`src/rtl/word_tokenizer_pkg.sv`:
```
// Shared token codes, ASCII bounds and keyword constants for the word tokenizer.
// Also holds the letter test and the word classifier used by the top level.
package word_tokenizer_pkg;

    typedef enum logic [1:0] {
        TOK_OTHER = 2'b00,
        TOK_BEGIN = 2'b01,
        TOK_END   = 2'b10,
        TOK_EOS   = 2'b11
    } tok_kind_e;

    typedef enum logic {
        S_IDLE = 1'b0,
        S_WORD = 1'b1
    } tok_state_e;

    localparam logic [7:0]  ASCII_A  = 8'h41;
    localparam logic [7:0]  ASCII_Z  = 8'h5A;
    localparam logic [7:0]  ASCII_a  = 8'h61;
    localparam logic [7:0]  ASCII_z  = 8'h7A;
    localparam logic [39:0] KW_BEGIN = 40'h626567696e;
    localparam logic [23:0] KW_END   = 24'h656e64;
    localparam logic [2:0]  LEN_MAX  = 3'd6;

    function automatic logic is_letter(input logic [7:0] b);
        return ((b >= ASCII_A) && (b <= ASCII_Z)) || ((b >= ASCII_a) && (b <= ASCII_z));
    endfunction

    // Saturated length 6 never matches, so over-long words fall through to OTHER.
    function automatic tok_kind_e classify_word(input logic [39:0] word, input logic [2:0] len);
        if ((len == 3'd5) && (word == KW_BEGIN)) return TOK_BEGIN;
        if ((len == 3'd3) && (word[23:0] == KW_END)) return TOK_END;
        return TOK_OTHER;
    endfunction

endpackage

```
`src/rtl/word_tokenizer_fifo.sv`:
```
// Small token FIFO holding {last,kind} entries between tokenizer and consumer.
// Pointers wrap naturally because DEPTH is a power of two.
module tok_fifo #(
    parameter int WIDTH = 3,
    parameter int DEPTH = 4
) (
    input  logic                     clk,
    input  logic                     reset,
    input  logic                     push,
    input  logic [WIDTH-1:0]         wr_data,
    input  logic                     pop,
    output logic [WIDTH-1:0]         rd_data,
    output logic                     full,
    output logic                     empty,
    output logic [$clog2(DEPTH):0]   count
);
    localparam int AW = $clog2(DEPTH);
    localparam int CW = AW + 1;

    logic [WIDTH-1:0] mem [DEPTH];
    logic [AW-1:0]    wr_ptr;
    logic [AW-1:0]    rd_ptr;
    logic             do_push;
    logic             do_pop;

    assign full    = (count == CW'(DEPTH));
    assign empty   = (count == '0);
    assign do_push = push && !full;
    assign do_pop  = pop && !empty;
    assign rd_data = empty ? '0 : mem[rd_ptr];

    always_ff @(posedge clk) begin
        if (reset) begin
            wr_ptr <= '0;
            rd_ptr <= '0;
            count  <= '0;
        end else begin
            if (do_push) wr_ptr <= wr_ptr + AW'(1);
            if (do_pop)  rd_ptr <= rd_ptr + AW'(1);
            if (do_push && !do_pop)      count <= count + CW'(1);
            else if (!do_push && do_pop) count <= count - CW'(1);
        end
    end

    always_ff @(posedge clk) begin
        if (do_push) mem[wr_ptr] <= wr_data;
    end

endmodule

```
`src/rtl/word_tokenizer.sv`:
```
// Case-folding byte-stream tokenizer: splits words on non-letters, classifies
// them as BEGIN/END/OTHER and queues one token per word for the nesting checker.
module word_tokenizer
    import word_tokenizer_pkg::*;
#(
    parameter int FIFO_DEPTH = 4,
    parameter int EMIT_OTHER = 1
) (
    input  logic       clk,
    input  logic       reset,
    input  logic       in_valid,
    output logic       in_ready,
    input  logic [7:0] in_data,
    input  logic       in_last,
    output logic       tok_valid,
    input  logic       tok_ready,
    output logic [1:0] tok_kind,
    output logic       tok_last
);
    localparam int CW = $clog2(FIFO_DEPTH) + 1;

    tok_state_e  state, state_next;
    logic [39:0] word_buf, buf_next, app_buf, cur_buf;
    logic [2:0]  word_len, len_next, app_len, cur_len;
    logic [7:0]  folded;
    logic        letter;
    logic        accept;
    logic        keep;
    logic        push_req;
    logic [2:0]  push_data;
    tok_kind_e   kind;

    logic [2:0]    head;
    logic          fifo_full;
    logic          fifo_empty;
    logic [CW-1:0] fifo_count;

    assign folded   = in_data | 8'h20;
    assign letter   = is_letter(in_data);
    assign in_ready = (fifo_count < CW'(FIFO_DEPTH));
    assign accept   = in_valid && in_ready;

    // A letter extends the current word (or starts a new one from IDLE) before any close.
    assign app_buf = (state == S_WORD) ? {word_buf[31:0], folded} : {32'b0, folded};
    assign app_len = (state == S_WORD) ? ((word_len == LEN_MAX) ? LEN_MAX : word_len + 3'd1) : 3'd1;
    assign cur_buf = letter ? app_buf : word_buf;
    assign cur_len = letter ? app_len : word_len;
    assign kind    = classify_word(cur_buf, cur_len);
    assign keep    = (kind != TOK_OTHER) || (EMIT_OTHER != 0);

    always_ff @(posedge clk) begin
        if (reset) begin
            state    <= S_IDLE;
            word_buf <= '0;
            word_len <= '0;
        end else begin
            state    <= state_next;
            word_buf <= buf_next;
            word_len <= len_next;
        end
    end

    always_comb begin
        state_next = state;
        buf_next   = word_buf;
        len_next   = word_len;
        push_req   = 1'b0;
        push_data  = '0;
        if (accept) begin
            if (in_last) begin
                // Stream end always yields exactly one token flagged last.
                push_req   = 1'b1;
                push_data  = ((letter || (state == S_WORD)) && keep) ? {1'b1, kind} : {1'b1, TOK_EOS};
                state_next = S_IDLE;
                buf_next   = '0;
                len_next   = '0;
            end else if (letter) begin
                state_next = S_WORD;
                buf_next   = app_buf;
                len_next   = app_len;
            end else if (state == S_WORD) begin
                push_req   = keep;
                push_data  = {1'b0, kind};
                state_next = S_IDLE;
                buf_next   = '0;
                len_next   = '0;
            end
        end
    end

    tok_fifo #(
        .WIDTH (3),
        .DEPTH (FIFO_DEPTH)
    ) u_fifo (
        .clk     (clk),
        .reset   (reset),
        .push    (push_req && !fifo_full),
        .wr_data (push_data),
        .pop     (tok_ready),
        .rd_data (head),
        .full    (fifo_full),
        .empty   (fifo_empty),
        .count   (fifo_count)
    );

    assign tok_valid = !fifo_empty;
    assign tok_kind  = head[1:0];
    assign tok_last  = head[2];

endmodule

```
`config.mk`:
```
export PLATFORM = ihp-sg13g2
export DESIGN_NAME = word_tokenizer
export DESIGN_NICKNAME = d
export VERILOG_FILES = /design/src/rtl/word_tokenizer_pkg.sv /design/src/rtl/word_tokenizer_fifo.sv /design/src/rtl/word_tokenizer.sv
export SDC_FILE = /design/constraint.sdc
export NUM_CORES = 1
export LEC_CHECK = 0
export ABC_AREA = 1
export BUFFER_PORTS_ARGS = -buffer_cell sg13g2_buf_2
export CAP_MARGIN = 20
export CORE_MARGIN = 17
export CORE_UTILIZATION = 55
export CTS_CLUSTER_DIAMETER = 200
export DETAILED_ROUTE_END_ITERATION = 8
export GPL_TIMING_DRIVEN = 0
export PLACE_DENSITY = 0.75
export RECOVER_POWER = 100
export SYNTH_ARGS = -nofsm -noshare
export SYNTH_HDL_FRONTEND = slang
export SYNTH_SLANG_ARGS = --single-unit
```
`constraint.sdc`:
```
create_clock -name clk -period 1.65 [get_ports clk]
set_clock_uncertainty 0.15 [all_clocks]
set_input_delay 0.165 -clock clk [delete_from_list [all_inputs] [get_ports clk]]
set_output_delay 0.165 -clock clk [all_outputs]
set_load 0.01 [all_outputs]
```
==> run summary <==
Place WS = -0.643 ns
Hold Crit Start = in_last
Initial DRC Count = 230
CP Cell Sequence = buf_2 > buf_2 > nor2_2 > nor2_1 > nand2_2 > nor3_1 > mux2_1
GRT Residual Overflow = 0
CP arrival = 1.63 ns
Initial Util = 56.8%
Pwr dens = 516 mW/mm²
Initial antenna violation count = 0
Wire length on Metal4 = 854 µm
XOR/XNOR share of the synthesized area = 0.718%
Fmax = 638 MHz
Post-synth top area cell = dfrbpq_1
Worst-Margin Slew = 0.342 ns
Core Region = 0.0107 mm²
GR Util All Layers = 8.96%
NetSw = 0.748 mW
Post-route antenna net violation count = 0
Final setup viols = 0
Largest family of logic cells by synthesized area = simple AND/OR/NAND/NOR gates
Max-fanout violation count = 1
Top cell type's share of synthesized area = 47.7%
Post-DP HPWL = 8930 µm
Crit Path Category = reg2reg
Top Ports = 18
CP dominant cell by count = buf_2
CTS clk-pin slew, worst paths = 0.03 ns
Placed Area = 0.00672 mm²
Detailed Routing Iterations Pass 1 = 4
Hold endpoint = word_buf[18]$_SDFFE_PP0P_
Vias in the first global route = 3057
Final hold viol count = 0
Share of post-route cells with drive strength above 1 = 13.8%
Post-synthesis mux area share = 0.598%
Max-slew violation count = 0
Switching share of power = 19.7%
Cell area after layout = 0.00737 mm²
Final Power = 3.80 mW
R2R Path End = u_fifo.mem[0][2]$_DFFE_PP_
Simple-gate share of the synthesized area = 31.8%
Vias after detailed routing = 3091
Register area = 0.00289 mm²
Hold path depth = 4
Final wirelength = 12000 µm
Die height = 139 µm
Post-synthesis cell count = 427
Critical Path RT = 1.71 ns
Combinational power share = 12.4%
H-tree depth = 4
Fin util = 69.0%
Worst skew pair latency = 0.33 ns
NumNets Final = 559
Post-Syn Area per Cell = 14.2 µm²
Metal3 wire len = 5150 µm
Failing checks = fanout limit
CTS tree = done
N_taps = 0
Status = finished, violations left
CP startpoint kind = flip-flop
Crit. End Element = flip-flop
Die footprint = 0.0193 mm²
Instance count on the critical path = 7
Pleak = 246 nW
Peak supply drop = 4.91 mV
Fin crit share = 95.0%
Synth warnings = 1
PortBufs = 15
Unrepaired setup endpoints after global routing = yes
R2r setup slk = 0.08 ns
Worst Hold Class = in2reg
Clk pwr share = 30.4%
Internal power = 3.06 mW
Maximum number of pins on one net before global-route repair = 17
Min setup slack post-route = 0.0828 ns
Root buf cell = buf_4
Num CTS Buffers = 17
Metal2 WL = 6000 µm
Delay-heaviest family, CP = simple AND/OR/NAND/NOR gates
Synth unique cells = 28
Sink Count = 59
Vias per Instance = 5.63
Max-cap viol count = 0
Layout area overhead = 21.5%
Die X = 139 µm
CP max-delay cell = nor3_1
Synth top area cells = dfrbpq_1, nand2_1, nor2_1
Buf+Inv Stages, Crit Path = 2
Std-Cell Rows = 27
Fillers = 534
Seq cells post-synth = 59
TNS Setup = 0 ns
# diodes = 0
Worst-case reg-to-reg path depth = 7
Seq pwr share = 57.2%
Post-synthesis compound-gate area fraction = 11.3%
Relative slew slack = 86.4%
Worst R2R Start = state$_SDFFE_PP0P_
Multi-input gate area = 0.00272 mm²
Post-layout min period = 1.57 ns
Post-route DRC violation count = 0
Crit Path Max Fanout = 8
Routability cong. = 0.493
CTS max path bufs = 2
DR WL/cell = 21.9 µm
First-pass GRT wire length = 19200 µm
Crit path largest cell delay = 0.31 ns
Register area share after synthesis = 47.7%
Synthesized cell area = 0.00607 mm²
## cells in the mapped netlist
library cell    n
o21ai_1        12
nor2_2          6
nand3_1        15
a21oi_1        28
xnor2_1         2
nand2_1       113
tiehi           1
inv_1          34
dfrbpq_1       59
nand4_1         1
nor2b_2         2
nand3b_1        2
nor3_1          5
nor4_1          3
buf_4           2
buf_1           5
a22oi_1        27
nand2b_1       19
nand2_2         9
nor2b_1         9
buf_8           8
buf_2           2
a21oi_2         2
nor2_1         54
xor2_1          1
and3_1          2
inv_2           2
mux2_1          2
## kinds of logic after synthesis
group | Yosys count
xor+xnor | 3
flops | 59
compound gates | 69
buf+inv | 53
simple gates | 240
other cells | 1
mux | 2
## power groups by stage
stage | clock, mW | combinational, mW | sequential (mW)
after global placement | 0 | 0.429 | 2.19
after detailed placement | 0 | 0.452 | 2.19
after CTS | 1.18 | 0.469 | 2.17
final | 1.16 | 0.474 | 2.17
after global routing | 1.24 | 0.530 | 2.19
after floorplan | 0 | 0.313 | 2.17
## routing by layer
layer | global-route usage (%) | part of all wire, %
Metal2 | 22.8 | 50
Metal3 | 13.9 | 43
Metal4 | 0.192 | 7.1
Metal5 | 0 | 0.22
## per-stage QoR
stage | cells | hold WS [ns]
6_report | 549 | 0.0124
3_5_place_dp | 514 | 0.136
3_3_place_gp | 500 | 0.131
4_1_cts | 545 | 0.0000931
5_1_grt | 549 | 0.0186
2_1_floorplan | 485 | 0.114
## worst register-to-register path: cells and delay by family (launching register included)
kind | cells | stage delay [ns]
buffers and inverters | 2 | 0.25
DFF | 1 | 0.23
muxes | 1 | 0.24
and+or+nand+nor | 4 | 0.58
## layout by cell type, fill, tap and decap left out, types with 9 or more instances in the layout
master      n
a21oi_1    27
a22oi_1    27
buf_1      20
buf_2      17
buf_8      24
dfrbpq_1   58
inv_1      39
nand2_1   112
nand2_2    10
nand2b_1   19
nand3_1    15
nor2_1     51
nor2_2      9
nor2b_1     9
o21ai_1    12
tiehi      59
## worst max-delay path by stage
stage	from	end
2_1_floorplan	in_data[1]	u_fifo.mem[2][0]$_DFFE_PP_
3_3_place_gp	in_data[4]	word_buf[16]$_SDFFE_PP0P_
3_5_place_dp	in_data[4]	word_buf[16]$_SDFFE_PP0P_
4_1_cts	u_fifo.count[2]$_SDFFE_PP0P_	word_buf[38]$_SDFFE_PP0P_
5_1_grt	in_data[4]	word_buf[9]$_SDFFE_PP0P_
6_report	state$_SDFFE_PP0P_	u_fifo.mem[0][2]$_DFFE_PP_
## registers in the layout, indices dropped and copies added (netlist names), named ones only
signal and flops:
word_buf 34, u_fifo.mem 12, u_fifo.count 3, word_len 3
u_fifo.rd_ptr 2, u_fifo.wr_ptr 2, state 1
## layout make-up
class                           instances  area share [%]
Buffer                                 17            3.69
Multi-Input combinational cell        314            37.0
Timing Repair Buffer                   42            5.89
Clock inverter                          5           0.369
Clock buffer                           17            5.32
Inverter                               36            2.71
Tie cell                               59            5.81
Sequential cell                        59            39.3
## what timing repair did
action                                  4_1_cts  5_1_grt
setup buffers                                 1        4
pin swaps                                     1        2
hold buffers                                  8        0
endpoints found under the setup margin       40       39
hold endpoints to repair                     12        0
gates resized for setup                       9        8
(Power assumes the default switching activity.)
